`src/rtl/interboard_link.sv`:
```
// rtl/interboard_link.sv - 4-phase half-duplex chunked message link between boards
module interboard_link #(
    parameter int DATA_W  = 6,
    parameter int MSG_W   = 32,
    parameter int TIMEOUT = 1000000
) (
    input  logic              clk,
    input  logic              rst,
    input  logic              ctrl_en,
    input  logic [MSG_W-1:0]  ctrl_msg,
    output logic              req_out,
    output logic              ack_out,
    output logic [DATA_W-1:0] data_out,
    output logic              data_oe,
    input  logic              req_in,
    input  logic              ack_in,
    input  logic [DATA_W-1:0] data_in,
    output logic              tx_busy,
    output logic              tx_done,
    output logic              tx_drop,
    output logic              rx_valid,
    output logic [MSG_W-1:0]  rx_msg,
    output logic              err_timeout
);
    localparam int N     = (MSG_W + DATA_W - 1) / DATA_W;
    localparam int BUF_W = N * DATA_W;
    localparam int CNT_W = (N > 1) ? $clog2(N) : 1;
    localparam int TMO_W = $clog2(TIMEOUT + 1);
    localparam logic [CNT_W-1:0] LAST_CHUNK = CNT_W'(N - 1);
    localparam logic [TMO_W-1:0] TMO_LAST   = TMO_W'(TIMEOUT - 1);

    typedef enum logic [2:0] {T_IDLE, T_SETUP, T_REQ, T_REL, T_DONE} tx_state_t;
    typedef enum logic [1:0] {R_IDLE, R_ACK, R_REL} rx_state_t;

    tx_state_t         tx_state;
    rx_state_t         rx_state;
    logic              req_s1, req_sync, ack_s1, ack_sync;
    logic [CNT_W-1:0]  tx_idx, rx_cnt;
    logic [BUF_W-1:0]  tx_buf, rx_buf, ctrl_padded;
    logic [TMO_W-1:0]  tmo_cnt;
    logic              tmo_run, tmo_hit, tx_accept;

    assign ctrl_padded = BUF_W'(ctrl_msg);
    // One counter watches every handshake wait, including the gap between received chunks
    assign tmo_run = (tx_state == T_REQ) || (tx_state == T_REL) || (rx_state == R_ACK) ||
                     ((rx_state == R_IDLE) && (rx_cnt != '0));
    assign tmo_hit = tmo_run && (tmo_cnt == TMO_LAST);
    assign tx_accept = (tx_state == T_IDLE) && (rx_state == R_IDLE) && (rx_cnt == '0) && !req_sync;

    always_ff @(posedge clk) begin
        if (rst) begin
            req_s1   <= 1'b0;
            req_sync <= 1'b0;
            ack_s1   <= 1'b0;
            ack_sync <= 1'b0;
        end else begin
            req_s1   <= req_in;
            req_sync <= req_s1;
            ack_s1   <= ack_in;
            ack_sync <= ack_s1;
        end
    end

    always_ff @(posedge clk) begin
        if (rst) begin
            tx_state    <= T_IDLE;
            rx_state    <= R_IDLE;
            tx_idx      <= '0;
            rx_cnt      <= '0;
            tx_buf      <= '0;
            rx_buf      <= '0;
            tmo_cnt     <= '0;
            req_out     <= 1'b0;
            ack_out     <= 1'b0;
            data_out    <= '0;
            data_oe     <= 1'b0;
            tx_busy     <= 1'b0;
            tx_done     <= 1'b0;
            tx_drop     <= 1'b0;
            rx_valid    <= 1'b0;
            rx_msg      <= '0;
            err_timeout <= 1'b0;
        end else begin
            tx_done     <= 1'b0;
            tx_drop     <= ctrl_en && !tx_accept;
            rx_valid    <= 1'b0;
            err_timeout <= 1'b0;
            tmo_cnt     <= tmo_run ? tmo_cnt + 1'b1 : '0;

            if (tmo_hit) begin
                tx_state    <= T_IDLE;
                rx_state    <= R_IDLE;
                rx_cnt      <= '0;
                tmo_cnt     <= '0;
                req_out     <= 1'b0;
                ack_out     <= 1'b0;
                data_oe     <= 1'b0;
                tx_busy     <= 1'b0;
                err_timeout <= 1'b1;
            end else begin
                case (tx_state)
                    T_IDLE: if (ctrl_en && tx_accept) begin
                        tx_buf   <= ctrl_padded;
                        tx_idx   <= '0;
                        data_out <= ctrl_padded[DATA_W-1:0];
                        data_oe  <= 1'b1;
                        tx_busy  <= 1'b1;
                        tmo_cnt  <= '0;
                        tx_state <= T_SETUP;
                    end
                    T_SETUP: begin
                        req_out  <= 1'b1;
                        tmo_cnt  <= '0;
                        tx_state <= T_REQ;
                    end
                    T_REQ: if (ack_sync) begin
                        req_out  <= 1'b0;
                        tmo_cnt  <= '0;
                        tx_state <= T_REL;
                    end
                    T_REL: if (!ack_sync) begin
                        tmo_cnt <= '0;
                        if (tx_idx != LAST_CHUNK) begin
                            tx_idx   <= tx_idx + 1'b1;
                            data_out <= tx_buf[(tx_idx + 1) * DATA_W +: DATA_W];
                            tx_state <= T_SETUP;
                        end else begin
                            data_oe  <= 1'b0;
                            tx_done  <= 1'b1;
                            tx_state <= T_DONE;
                        end
                    end
                    T_DONE: begin
                        tx_busy  <= 1'b0;
                        tmo_cnt  <= '0;
                        tx_state <= T_IDLE;
                    end
                    default: tx_state <= T_IDLE;
                endcase

                // A remote request blocks tx_accept, so RX and TX never start together
                case (rx_state)
                    R_IDLE: if (req_sync && (tx_state == T_IDLE)) begin
                        rx_buf[rx_cnt * DATA_W +: DATA_W] <= data_in;
                        ack_out  <= 1'b1;
                        tmo_cnt  <= '0;
                        rx_state <= R_ACK;
                    end
                    R_ACK: if (!req_sync) begin
                        ack_out  <= 1'b0;
                        tmo_cnt  <= '0;
                        rx_state <= R_REL;
                    end
                    R_REL: begin
                        tmo_cnt  <= '0;
                        rx_state <= R_IDLE;
                        if (rx_cnt == LAST_CHUNK) begin
                            rx_msg   <= rx_buf[MSG_W-1:0];
                            rx_valid <= 1'b1;
                            rx_cnt   <= '0;
                        end else begin
                            rx_cnt <= rx_cnt + 1'b1;
                        end
                    end
                    default: rx_state <= R_IDLE;
                endcase
            end
        end
    end
endmodule

```
`config.mk`:
```
export PLATFORM = asap7
export DESIGN_NAME = interboard_link
export DESIGN_NICKNAME = d
export VERILOG_FILES = /design/src/rtl/interboard_link.sv
export SDC_FILE = /design/constraint.sdc
export NUM_CORES = 1
export LEC_CHECK = 0
export BUFFER_PORTS_ARGS = -buffer_cell BUFx2_ASAP7_75t_R
export CAP_MARGIN = 15
export CELL_PAD_IN_SITES_DETAIL_PLACEMENT = 1
export CELL_PAD_IN_SITES_GLOBAL_PLACEMENT = 1
export CORE_ASPECT_RATIO = 0.75
export CORE_MARGIN = 1
export CORE_UTILIZATION = 46
export CORNER = WC
export CTS_CLUSTER_DIAMETER = 30
export DETAILED_ROUTE_END_ITERATION = 16
export GPL_TIMING_DRIVEN = 0
export PLACE_DENSITY_LB_ADDON = 0.1
export SLEW_MARGIN = 0
export SYNTH_ARGS = -nofsm -noshare
export SYNTH_HDL_FRONTEND = slang
export SYNTH_SLANG_ARGS = --single-unit
```
`constraint.sdc`:
```
# times in ps, capacitances in fF
create_clock -name clk -period 600 [get_ports clk]
set_input_delay 60 -clock clk [delete_from_list [all_inputs] [get_ports clk]]
set_output_delay 60 -clock clk [all_outputs]
set_load 2 [all_outputs]
```
---- Word level (Yosys, flattened, before mapping) ----
Cells that the tools add are included.
cells by class
  muxes and demuxes ....................... 39
  bitwise gates (word level) .............. 3
  multipliers ............................. 2
  reduce and logical (&&, ||, !) cells .... 35
  equality and inequality tests ........... 16
  shifts and indexed selects .............. 3
  add/sub/neg operators ................... 5
operators with widths
  cell                                                                      count
  20-bit 2-to-1 mux                                                         6
  20-bit case mux with 4 select lines                                       1
  20-bit case mux with 3 select lines                                       1
  36-bit bitwise mux                                                        1
  6-bit by 34-bit variable shift with 36-bit output (first input constant)  1
  36-bit by 8-bit variable part select with 6-bit output                    1
  6-bit by 34-bit variable part select with 36-bit output                   1
  6-bit negation with 34-bit output                                         1
  3-bit 2-to-1 mux                                                          8
  20-bit by 1-bit adder with 20-bit output (second input constant)          1
  20-bit equality test (second input constant)                              1
  6-bit 2-to-1 mux                                                          3
  3-bit AND reduction                                                       5
  3-bit case mux with 4 select lines                                        1
  6-bit case mux with 2 select lines                                        1
  1-bit 2-to-1 mux                                                          9
  1-bit logical AND                                                         8
  2-bit inequality test (second input constant)                             4
  1-bit case mux with 2 select lines                                        4
  2-bit nonzero test                                                        4
  3-bit by 1-bit adder with 3-bit output (second input constant)            2
  3-bit by 2-bit equality test with 1-bit output (second input constant)    2
  3-bit equality test (second input constant)                               2
  3-bit zero test                                                           2
  other kinds (22)                                                          33
storage, ports and cells
  flip-flop bits (word level) ............. 149
  word-level logic and storage cells ...... 124
  bits of input ports ..................... 43

---- Depth between registers and ports, before layout ----
Gate-level depths: netlist of run 1.
  word-level depth ........................ 9
  gate-level depth with buffers ........... 11
  mapped depth without buffers ............ 7

---- Worst setup path before layout of run 1 ----
OpenSTA, ideal clock, no wires.
  kind .................................... reg-to-reg
  start ................................... reg tmo_cnt[0]
  end ..................................... reg tmo_cnt[19]
  path slack .............................. 73.1 ps
  cell stages (with the launch flop) ...... 8
  data required time ...................... 572.4 ps
  arrival ................................. 499.3 ps
  setup time .............................. 27.6 ps
  cells stage by stage .................... DFFHQNx1 OR5x1 OR3x1 OR4x1 OR2x2 OR4x1 XNOR2x1 AND2x4
between the ends
  longest elaborated chain between the ends .. 6
ends and longest elaborated chain
  item                                         line           source
  from (decl)                                  40             logic [TMO_W-1:0] tmo_cnt;
  from (signal assigned)                       88             tmo_cnt <= tmo_run ? tmo_cnt + 1'b1 : '0;
  20-bit by 1-bit adder with 20-bit output     88
  20-bit 2-to-1 mux                            88
  20-bit 2-to-1 mux, on equally long branches  102, 116, 121
  20-bit case mux with 4 select lines          101            case (tx_state)
  20-bit 2-to-1 mux, on equally long branches  149, 143
  20-bit case mux with 3 select lines          142            case (rx_state)
Several ways; a longest one is shown, not always the timed one.
A chain may end at the register's enable or synchronous reset.

---- Final worst setup path of run 1 ----
Same ends and word-level chain as after synthesis.

==> results of run 1 <==
==> cell usage in the layout (no fill, tap or decap), types with 12 or more instances in the layout <==
master	count
AO21x1_ASAP7_75t_R	75
AND2x2_ASAP7_75t_R	25
OR3x1_ASAP7_75t_R	13
NOR2x1_ASAP7_75t_R	13
AND3x1_ASAP7_75t_R	50
DFFHQNx1_ASAP7_75t_R	139
BUFx10_ASAP7_75t_R	18
BUFx2_ASAP7_75t_R	214
NAND2x1_ASAP7_75t_R	54
OA21x2_ASAP7_75t_R	12
OR2x2_ASAP7_75t_R	16
INVx1_ASAP7_75t_R	109
OA211x2_ASAP7_75t_R	91
BUFx3_ASAP7_75t_R	15
==> state kept, by name (all words and copies together), names as in the netlist, 2 cells and up <==
signal / count
rx_cnt: 3
data_out: 6
rx_buf: 32
rx_msg: 32
tx_buf: 26
tx_state: 3
tmo_cnt: 20
rx_state: 2
tx_idx: 3
==> layer usage <==
layer / vias to the layer above / track usage [%] / part of all wire, %
M5: 0 / 2.50 / 3.0
M2: 3857 / 24.4 / 44
M1: 2810 / - / -
M3: 311 / 18.7 / 45
M7: - / 0 / 0
M4: 63 / 3.37 / 8.5
M6: 0 / 0 / 0
==> power groups by stage <==
stage	clock [mW]	sequential (mW)	combinational [mW]
3_3_place_gp	0	0.241	0.0558
4_1_cts	0.228	0.234	0.0578
3_5_place_dp	0	0.241	0.0567
2_1_floorplan	0	0.240	0.0441
6_report	0.225	0.234	0.0579
5_1_grt	0.235	0.234	0.0610
==> stage by stage <==
step / instances / setup slack, ps / instance area (um^2) / utilization [%]
6_report: 1012 / 18.1 / 112 / 54.1
5_1_grt: 1012 / 2.13 / 112 / 54.1
4_1_cts: 1006 / 12.4 / 112 / 53.8
3_5_place_dp: 965 / 13.8 / 105 / 50.9
3_3_place_gp: 965 / 21.9 / 105 / 50.9
2_1_floorplan: 786 / 73.1 / 96.4 / -
==> final timing paths <==
| kind | to | startpoint | depth (start not counted) |
|---|---|---|---|
| max | tmo_cnt[19] | tmo_cnt[0] | 8 |
| min | rx_buf[19] | data_in[1] | 3 |
| min reg2reg | req_sync | req_s1 | 1 |
| max reg2reg | tmo_cnt[19] | tmo_cnt[0] | 8 |
==> logic make-up (layout without fill, tap and decap cells) <==
| logic type | after synthesis | count (layout) | share of synthesized area [%] |
|---|---|---|---|
| compound gates | 208 | 208 | 23.3 |
| xor+xnor | 6 | 6 | 1.01 |
| buf+inv | 237 | 371 | 15.2 |
| flops | 139 | 139 | 42.1 |
| simple gates | 196 | 196 | 18.5 |
==> repair_timing <==
| action | CTS | global route |
|---|---|---|
| resized for setup | 0 | 1 |
| setup buffers | 0 | 2 |
| endpoints found under the setup margin | 0 | 32 |
| hold endpoints to repair | 6 | 4 |
| hold buffers | 9 | 4 |
==> cell type report <==
cell class              instances  area, um^2
plain buffers                 128        9.89
fillers                      1480        95.2
clock inverters                 7       0.583
flip-flops and latches        139        40.5
inverters                     109        4.77
repair buffers                102        7.44
multi-input cells             410        41.2
clock buffers                  25        4.94
well taps                      92        2.68
==> worst max-delay path, delay by kind of cell, from the launching register on <==
kind / cells / cell delay, ps
xor+xnor: 1 / 24
buf+inv: 1 / 43
flops: 1 / 104
simple gates: 6 / 389
==> key figures, run 1 <==
Die
  – FP Rows: 46
  – Die Width: 18.7 um
  – Die boundary height: 14.5 um
  – Boundary pin count: 89
  – Area of the core: 207 um^2
  – Starting utilization of the core area: 46.5%
  – Overall die area: 272 um^2

Power
  – Part of the total power dissipated in combinational logic: 11.2%
  – LEAKAGE: 1620 nW
  – Switch Pwr: 0.119 mW
  – Share of power burned in the clock network: 43.5%
  – Sequential Power Share: 45.3%
  – Power density over the cells: 4610 nW/um^2
  – Peak supply drop: 0.00252 V
  – Power Internal: 0.396 mW
  – Switching Share: 23.0%
  – PnR Total Power: 0.517 mW

Detailed routing
  – Routed wire length per instance: 2.15 um
  – DRC violation count after routing: 0
  – Detail Route M3 WL: 974 um
  – Drt first pass iters: 4
  – Routed WL: 2170 um
  – Total number of vias: 7041
  – M2 Routed Length: 948 um
  – Routed via count divided by cell count: 6.96
  – Number of DRC markers after the initial detailed-route iteration: 189
  – Final antenna-violating net count: 0
  – M4 layer wire length in the routed design: 184 um

Timing
  – Setup tns final: 0 ps
  – Shortest period the worst path allows: 582 ps
  – Max transition margin: 67.1%
  – Worst slack on hold paths: 7.18 ps
  – Count of endpoints failing hold in the final timing report: 0
  – Final count of pins violating max slew: 0
  – Transition time at the pin with the least slew margin: 105 ps
  – Worst Skew: 8.43 ps
  – RSZ-0062 raised after global routing: no
  – Upper clock frequency limit: 1720 MHz
  – Final Cycle Share: 97.0%
  – Final setup violation count: 0

Clocking
  – Count of clock tree sinks: 139
  – Number of H-tree branching levels: 4
  – CTS Root Cell: BUFx4_ASAP7_75t_R
  – Clock slew at the register clock pins of the worst setup and hold paths: 23 ps
  – TritonCTS clock tree: done
  – Total CTS buffers: 17
  – Maximum clock insertion buffer count: 2
  – Latest clock arrival within the worst-skew pair: 125 ps

Logic synthesis
  – Dominant cell by count in the synthesized netlist: DFFHQNx1_ASAP7_75t_R
  – Unique masters post-synth: 31
  – Mean Syn Cell Area: 0.123 um^2
  – Dominant cells by area after synthesis: DFFHQNx1_ASAP7_75t_R 42%, OA211x2_ASAP7_75t_R 11%, BUFx2_ASAP7_75t_R 8.2%
  – Nets in the synthesized netlist: 829
  – Portion of the post-synthesis area used by sequential elements: 42.1%
  – Share of the synthesized area in the top cell type: 42.1%
  – Flip-flop cell with the highest count after synthesis: DFFHQNx1_ASAP7_75t_R
  – Number of warnings issued by yosys: 1
  – Total standard cell area after synthesis: 96.4 um^2
  – Top cell types by occurrence after synthesis: 139 x DFFHQNx1_ASAP7_75t_R, 109 x BUFx2_ASAP7_75t_R, 109 x INVx1_ASAP7_75t_R, 91 x OA211x2_ASAP7_75t_R, 75 x AO21x1_ASAP7_75t_R
  – Flip-flop and latch count after synthesis: 139
  – FFs w/ async S/R, synth: 0%
  – Post-synthesis cell count: 786
  – Cell type with the highest aggregate area in the netlist: DFFHQNx1_ASAP7_75t_R

Critical path
  – Delay of the slowest cell on the worst path: 104 ps
  – Type of the worst setup path: reg -> reg
  – Critical Path Sink Type: flop
  – Setup slack, reg-to-reg: 18 ps
  – Kind of launch point of the worst setup path: flop
  – Crit Path Max Fanout: 5
  – Cell-by-cell trace of the critical path: OR5x1, BUFx2, OR3x1, OR4x1, OR2x2, OR4x1, XNOR2x1, AND2x4
  – Critical path arrival: 684 ps
  – Data required, critical path: 702 ps
  – Most frequent cell on the critical path: OR4x1_ASAP7_75t_R
  – Crit-path slowest cell: DFFHQNx1_ASAP7_75t_R

GRT
  – Total routing usage reported by global routing: 10.0%
  – Maximum number of pins on one net before global-route repair: 17
  – Global-route wire length before repair: 3450 um
  – Leftover overflow at the end of global routing: 0
  – Vias in the first global route: 6964

Placed design
  – Port buffer count: 87
  – Half-perimeter wire length of the detailed placement result: 1640 um
  – GP Congestion: 0.556

Status
  – Run status: complete, no violations

Min path
  – Kind of path behind the tightest hold check: in -> reg

Run
  – Max Cap Viol: 0

Layout
  – Number of inserted diodes: 0
  – Final-stage net count: 950
  – Signed area change from the synthesized netlist to the final layout: 16.2%
  – Share of post-route cells with drive strength above 1: 45.0%
(Power assumes the default switching activity.)
==> run 2: changes to the inputs <==
--- a/config.mk
+++ b/config.mk
@@ -12,6 +12,7 @@
 export CORE_ASPECT_RATIO = 0.75
 export CORE_MARGIN = 1
-export CORE_UTILIZATION = 46
+export CORE_UTILIZATION = 47
 export CORNER = WC
+export CTS_BUF_LIST = BUFx4_ASAP7_75t_R BUFx8_ASAP7_75t_R
 export CTS_CLUSTER_DIAMETER = 30
 export DETAILED_ROUTE_END_ITERATION = 16
==> constraint.sdc (replaced) <==
# times in ps, capacitances in fF
create_clock -name clk -period 600 [get_ports clk]
set_input_delay 60 -clock clk [delete_from_list [all_inputs] [get_ports clk]]
set_output_delay 60 -clock clk [all_outputs]
set_load 0.5 [all_outputs]
==> run 2 against run 1 <==
Sequential power hardly changed. Sequential share of layout area is 0.54 points higher. Cell count is 0.79% lower. Flip-flop and latch count stayed put. Worst setup slack better by 0.19 ps. Largest cell class unchanged.
==> key figures, run 2 (same netlist as run 1, synthesis figures left out) <==
Detailed routing
  – M4 layer wire length in the routed design: 231 um (+26%)
  – Routed via count divided by cell count: 7.12 (+2.3%)
  – Detail Route M3 WL: 968 um (-0.62%)
  – M2 Routed Length: 910 um (-4.0%)
  – DRC violation count after routing: 0 (unchanged)
  – Drt first pass iters: 4 (unchanged)
  – Total number of vias: 7148 (+1.5%)
  – Routed WL: 2170 um (about the same)
  – Final antenna-violating net count: 0 (unchanged)
  – Routed wire length per instance: 2.16 um (+0.70%)
  – Number of DRC markers after the initial detailed-route iteration: 170 (-10%)

Layout
  – Largest registers ranked by flip-flop count: rx_buf (32), rx_msg (32), tx_buf (26)
  – Number of inserted diodes: 0 (unchanged)
  – Most common cell after layout, fill and taps aside: BUFx2_ASAP7_75t_R
  – Final-stage net count: 944 (-0.63%)
  – Signed area change from the synthesized netlist to the final layout: 14.5%
  – Share of post-route cells with drive strength above 1: 44.6% (-0.36 points)
  – Commonest non-fill, non-tap cells in the layout: 202 x BUFx2_ASAP7_75t_R, 139 x DFFHQNx1_ASAP7_75t_R, 109 x INVx1_ASAP7_75t_R
  – Final cell utilization of the core: 55.2% (+1.1 points)

Timing
  – Setup tns final: 0 ps (unchanged)
  – Count of endpoints failing hold in the final timing report: 0 (unchanged)
  – Max transition margin: 67.3% (+0.24 points)
  – Worst Skew: 8.18 ps (-0.246 ps)
  – Shortest period the worst path allows: 582 ps (-0.186 ps)
  – Final setup violation count: 0 (unchanged)
  – Final Cycle Share: 96.9% (about the same)
  – Final count of pins violating max slew: 0 (unchanged)
  – Upper clock frequency limit: 1720 MHz (about the same)
  – Transition time at the pin with the least slew margin: 105 ps (-0.774 ps)
  – RSZ-0062 raised after global routing: no

Critical path
  – Data required, critical path: 695 ps (-7 ps)
  – Kind of launch point of the worst setup path: flop
  – Critical Path Sink Type: flop
  – Critical path arrival: 677 ps (-7 ps)
  – Crit Path Max Fanout: 10 (+5)
  – Number of cells on the worst reg-to-reg path: 11 (+3)
  – Type of the worst setup path: reg -> reg

Clocking
  – Maximum clock insertion buffer count: 2 (unchanged)
  – TritonCTS clock tree: done
  – CTS Root Cell: BUFx4_ASAP7_75t_R
  – Number of H-tree branching levels: 4 (unchanged)
  – Count of clock tree sinks: 139 (unchanged)
  – Total CTS buffers: 17 (unchanged)
  – Latest clock arrival within the worst-skew pair: 116 ps (-9 ps)
  – Clock slew at the register clock pins of the worst setup and hold paths: 25 ps (about the same)

GRT
  – Total routing usage reported by global routing: 9.95% (-0.045 points)
  – Leftover overflow at the end of global routing: 0 (unchanged)
  – Global-route wire length before repair: 3410 um (-0.96%)
  – Vias in the first global route: 6875 (-1.3%)
  – Maximum number of pins on one net before global-route repair: 17 (unchanged)

Placed design
  – Port buffer count: 87 (unchanged)
  – GP Congestion: 0.548 (-1.3%)
  – Half-perimeter wire length of the detailed placement result: 1640 um (-0.28%)

Die
  – Area of the core: 200 um^2 (-3.4%)
  – FP Rows: 45 (-2.2%)
  – Die boundary height: 14.4 um (-0.92%)
  – Die Width: 18.5 um (-0.95%)
  – Boundary pin count: 89 (unchanged)
  – Starting utilization of the core area: 48.2% (+1.7 points)
  – Overall die area: 267 um^2 (-1.9%)

Run
  – Max Cap Viol: 0 (unchanged)

Power
  – Peak supply drop: 0.00322 V (+28%)
  – LEAKAGE: 1590 nW (-2.2%)
  – Power density over the cells: 4220 nW/um^2 (-8.5%)

Min path
  – Number of cells on the worst hold path: 3 (unchanged)
  – Kind of path behind the tightest hold check: in -> reg

Status
  – Run status: complete, no violations
[run 2: changes by cell type in the layout (fill, tap and decap cells not counted), sizes merged]
cell and delta:
BUF -12, INV +6
[run 2: repair_timing]
| item | in CTS | in global routing |
|---|---|---|
| endpoints found under the setup margin | 0 | 23 |
| hold endpoints to repair | 3 | 1 |
| resized for setup | 0 | 2 |
| setup buffers | 0 | 4 |
| hold buffers | 4 | 1 |
[run 2: final timing paths]
check	to	start	slack (ps)
setup / recovery	rx_msg[11]	rx_cnt[0]	18
hold / removal	tx_drop	ctrl_en	6
setup reg to reg	rx_msg[11]	rx_cnt[0]	18
hold reg to reg	req_sync	req_s1	72
[run 2: routing by layer]
metal / GRT usage [%] / vias to the layer above / share of wire [%]
M1: - / 2798 / -
M2: 24.5 / 3920 / 42
M3: 17.8 / 365 / 45
M4: 4.10 / 65 / 11
M5: 2.44 / 0 / 2.8
M6: 0 / 0 / 0
M7: 0 / - / 0
[run 2: critical path, cell delays in order, from the launching register on]
cell and delay (ps):
DFFHQNx1_ASAP7_75t_R 75, BUFx3_ASAP7_75t_R 43, AND3x1_ASAP7_75t_R 29, BUFx3_ASAP7_75t_R 39
AND2x2_ASAP7_75t_R 36, OA21x2_ASAP7_75t_R 37, OR4x1_ASAP7_75t_R 76, BUFx6f_ASAP7_75t_R 49
NAND2x2_ASAP7_75t_R 36, BUFx2_ASAP7_75t_R 58, OA211x2_ASAP7_75t_R 50, BUFx3_ASAP7_75t_R 25
[run 2: area by class of cell]
class	instances	area, um^2
Multi-Input combinational cell	410	41.2
Sequential cell	139	40.5
Clock inverter	13	1.15
Fill cell	1458	89.7
Timing Repair Buffer	96	7.01
Buffer	128	9.90
Clock buffer	19	3.18
Inverter	109	4.77
Tap cell	90	2.62
[run 2: through the flow]
step	setup slack (ps)	hold WS (ps)	instances	cell area [um^2]	total power, mW
finish	18.3	5.73	1004	110	0.466
global route	0.985	0.179	1004	110	0.479
detailed placement	14.3	72.5	963	105	0.296
global placement	24.3	72.2	963	105	0.295
floorplan	73.1	62.9	786	96.4	0.283
CTS	14.0	0.469	999	110	0.468
[run 2: power breakdown]
part,internal [mW],switching (mW),total (mW)
logic,0.0294,0.0256,0.0562
clock network,0.0885,0.0876,0.176
registers,0.228,0.00541,0.233
==> run 3: changes to the inputs <==
CORE_UTILIZATION = 30   (was 47)
==> run 3 against run 2 <==
Non-clock buffer count grew 4. Worst setup slack lost 2.3 ps. Count of clock-buffer cells in the layout grew 3. Utilization shrank 20 points. Worst hold slack gained 3.3 ps. Clock skew grew 0.45 ps. Routed wire length grew 9.3%.
==> key figures, run 3 (same netlist as run 1, synthesis figures left out) <==
Status
  – Run status: complete, no violations

Power
  – Peak supply drop: 0.00151 V (-53%)
  – LEAKAGE: 1590 nW (+0.29%)
  – Power density over the cells: 4230 nW/um^2 (+0.26%)

Critical path
  – Kind of launch point of the worst setup path: flop
  – Data required, critical path: 696 ps (about the same)
  – Crit Path Max Fanout: 5 (-5)
  – Crit-path slowest cell: DFFHQNx1_ASAP7_75t_R
  – Critical path arrival: 680 ps (+3 ps)
  – Delay of the slowest cell on the worst path: 103 ps (+27 ps)
  – Kind of cell adding the most delay to the critical path: simple AND/OR/NAND/NOR gates
  – Critical Path Sink Type: flop
  – Buffers and inverters on the worst path: 1 (-4)
  – Type of the worst setup path: reg -> reg
  – Cell-by-cell trace of the critical path: OR5x1, BUFx2, OR3x1, OR4x1, OR2x2, OR4x1, XNOR2x1, AND2x4
  – Most frequent cell on the critical path: OR4x1_ASAP7_75t_R

Detailed routing
  – DRC violation count after routing: 0 (unchanged)
  – M4 layer wire length in the routed design: 139 um (-40%)
  – M2 Routed Length: 1120 um (+23%)
  – Detail Route M3 WL: 1040 um (+7.4%)
  – Number of DRC markers after the initial detailed-route iteration: 197 (+16%)
  – Final antenna-violating net count: 0 (unchanged)
  – Drt first pass iters: 4 (unchanged)
  – Routed via count divided by cell count: 6.75 (-5.1%)
  – Routed WL: 2370 um (+9.3%)
  – Routed wire length per instance: 2.30 um (+6.3%)
  – Total number of vias: 6970 (-2.5%)

Layout
  – Number of inserted diodes: 0 (unchanged)
  – Signed area change from the synthesized netlist to the final layout: 15.6%
  – Final-stage net count: 948 (+0.42%)
  – Most common cell after layout, fill and taps aside: BUFx2_ASAP7_75t_R
  – Commonest non-fill, non-tap cells in the layout: 207 x BUFx2_ASAP7_75t_R, 139 x DFFHQNx1_ASAP7_75t_R, 109 x INVx1_ASAP7_75t_R
  – Post-route standard cell area excluding fillers: 111 um^2 (+0.98%)
  – Largest registers ranked by flip-flop count: rx_buf (32), rx_msg (32), tx_buf (26)
  – Share of post-route cells with drive strength above 1: 44.9% (+0.24 points)

Die
  – Starting utilization of the core area: 30.4% (-18 points)
  – Overall die area: 398 um^2 (+49%)
  – Boundary pin count: 89 (unchanged)
  – Die Width: 22.7 um (+22%)
  – Area of the core: 317 um^2 (+59%)
  – FP Rows: 57 (+27%)
  – Die boundary height: 17.5 um (+22%)

Min path
  – Kind of path behind the tightest hold check: in -> reg

Timing
  – Max transition margin: 65.8% (-1.5 points)
  – Final count of pins violating max slew: 0 (unchanged)
  – Worst Skew: 8.64 ps (+0.455 ps)
  – Transition time at the pin with the least slew margin: 109 ps (+4.78 ps)
  – Count of endpoints failing hold in the final timing report: 0 (unchanged)
  – Final Cycle Share: 97.3% (+0.38 points)
  – Final setup violation count: 0 (unchanged)
  – Shortest period the worst path allows: 584 ps (+2.31 ps)
  – Upper clock frequency limit: 1710 MHz (-0.39%)
  – RSZ-0062 raised after global routing: no
  – Setup tns final: 0 ps (unchanged)

Placed design
  – Port buffer count: 87 (unchanged)
  – GP Congestion: 0.556 (+1.4%)
  – Cell Area, Placed: 106 um^2 (+0.66%)
  – Half-perimeter wire length of the detailed placement result: 1800 um (+10%)

Clocking
  – Count of clock tree sinks: 139 (unchanged)
  – Clock slew at the register clock pins of the worst setup and hold paths: 26 ps (about the same)
  – Number of H-tree branching levels: 4 (unchanged)
  – CTS Root Cell: BUFx4_ASAP7_75t_R
  – Maximum clock insertion buffer count: 2 (unchanged)
  – Latest clock arrival within the worst-skew pair: 117 ps (about the same)
  – Total CTS buffers: 17 (unchanged)
  – TritonCTS clock tree: done

GRT
  – Maximum number of pins on one net before global-route repair: 17 (unchanged)
  – Global-route wire length before repair: 3620 um (+5.9%)
  – Vias in the first global route: 6823 (-0.76%)
  – Total routing usage reported by global routing: 7.36% (-2.6 points)
  – Leftover overflow at the end of global routing: 0 (unchanged)

Run
  – Max Cap Viol: 0 (unchanged)
[run 3: per-layer routing]
layer  vias up  GRT usage [%]  share of wire [%]
M2        3845           18.1                 47
M5           0           2.09                3.1
M7           -              0                  0
M6           0              0                  0
M3         247           13.5                 44
M1        2806              -                  -
M4          72           2.47                5.9
[run 3: worst paths after layout]
path                   start     endpoint  slack [ps]  cells past startpoint
setup reg to reg  tmo_cnt[0]  tmo_cnt[19]          16                      8
setup / recovery  tmo_cnt[0]  tmo_cnt[19]          16                      8
hold / removal    data_in[0]   rx_buf[18]           9                      3
hold reg to reg       ack_s1     ack_sync          69                      1
[run 3: per-stage QoR]
step | total power, mW | hold slack [ps] | utilization (%) | setup slack (ps) | cells
after global routing | 0.487 | 1.94 | 35.1 | 0.381 | 1032
final | 0.472 | 9.06 | 35.1 | 16.0 | 1032
after detailed placement | 0.297 | 72.6 | 33.4 | 8.26 | 987
after CTS | 0.476 | 0.983 | 34.9 | 5.12 | 1024
after floorplan | 0.283 | 62.9 | - | 73.1 | 786
after global placement | 0.297 | 72.5 | 33.4 | 14.8 | 987
[run 3: worst reg2reg max path: stages, from the launching register on]
cell,delay (ps)
DFFHQNx1_ASAP7_75t_R,103
OR5x1_ASAP7_75t_R,94
BUFx2_ASAP7_75t_R,42
OR3x1_ASAP7_75t_R,63
OR4x1_ASAP7_75t_R,79
OR2x2_ASAP7_75t_R,54
OR4x1_ASAP7_75t_R,74
XNOR2x1_ASAP7_75t_R,25
AND2x4_ASAP7_75t_R,30
[run 3: power by group]
| group | internal [mW] | total (mW) | switching, mW | leakage (nW) |
|---|---|---|---|---|
| clock | 0.0964 | 0.182 | 0.0851 | 80.0 |
| sequential | 0.228 | 0.233 | 0.00534 | 360 |
| combinational | 0.0296 | 0.0566 | 0.0258 | 1150 |
| total | 0.354 | 0.472 | 0.116 | 1590 |
[run 3: repair_timing]
action,4_1_cts,5_1_grt
hold buffers,5,5
endpoints found under the setup margin,0,38
gates resized for setup,0,2
endpoints found under the hold margin,3,5
setup buffers,0,3
[run 3: layout make-up]
cell class	instances	area, um^2
timing repair buffer	100	7.29
clock buffer	22	3.63
tap	114	3.32
fill	1895	206
inverter	109	4.77
multi-input combinational	410	41.2
clock inverter	10	0.802
buffer	128	9.90
sequential	139	40.5
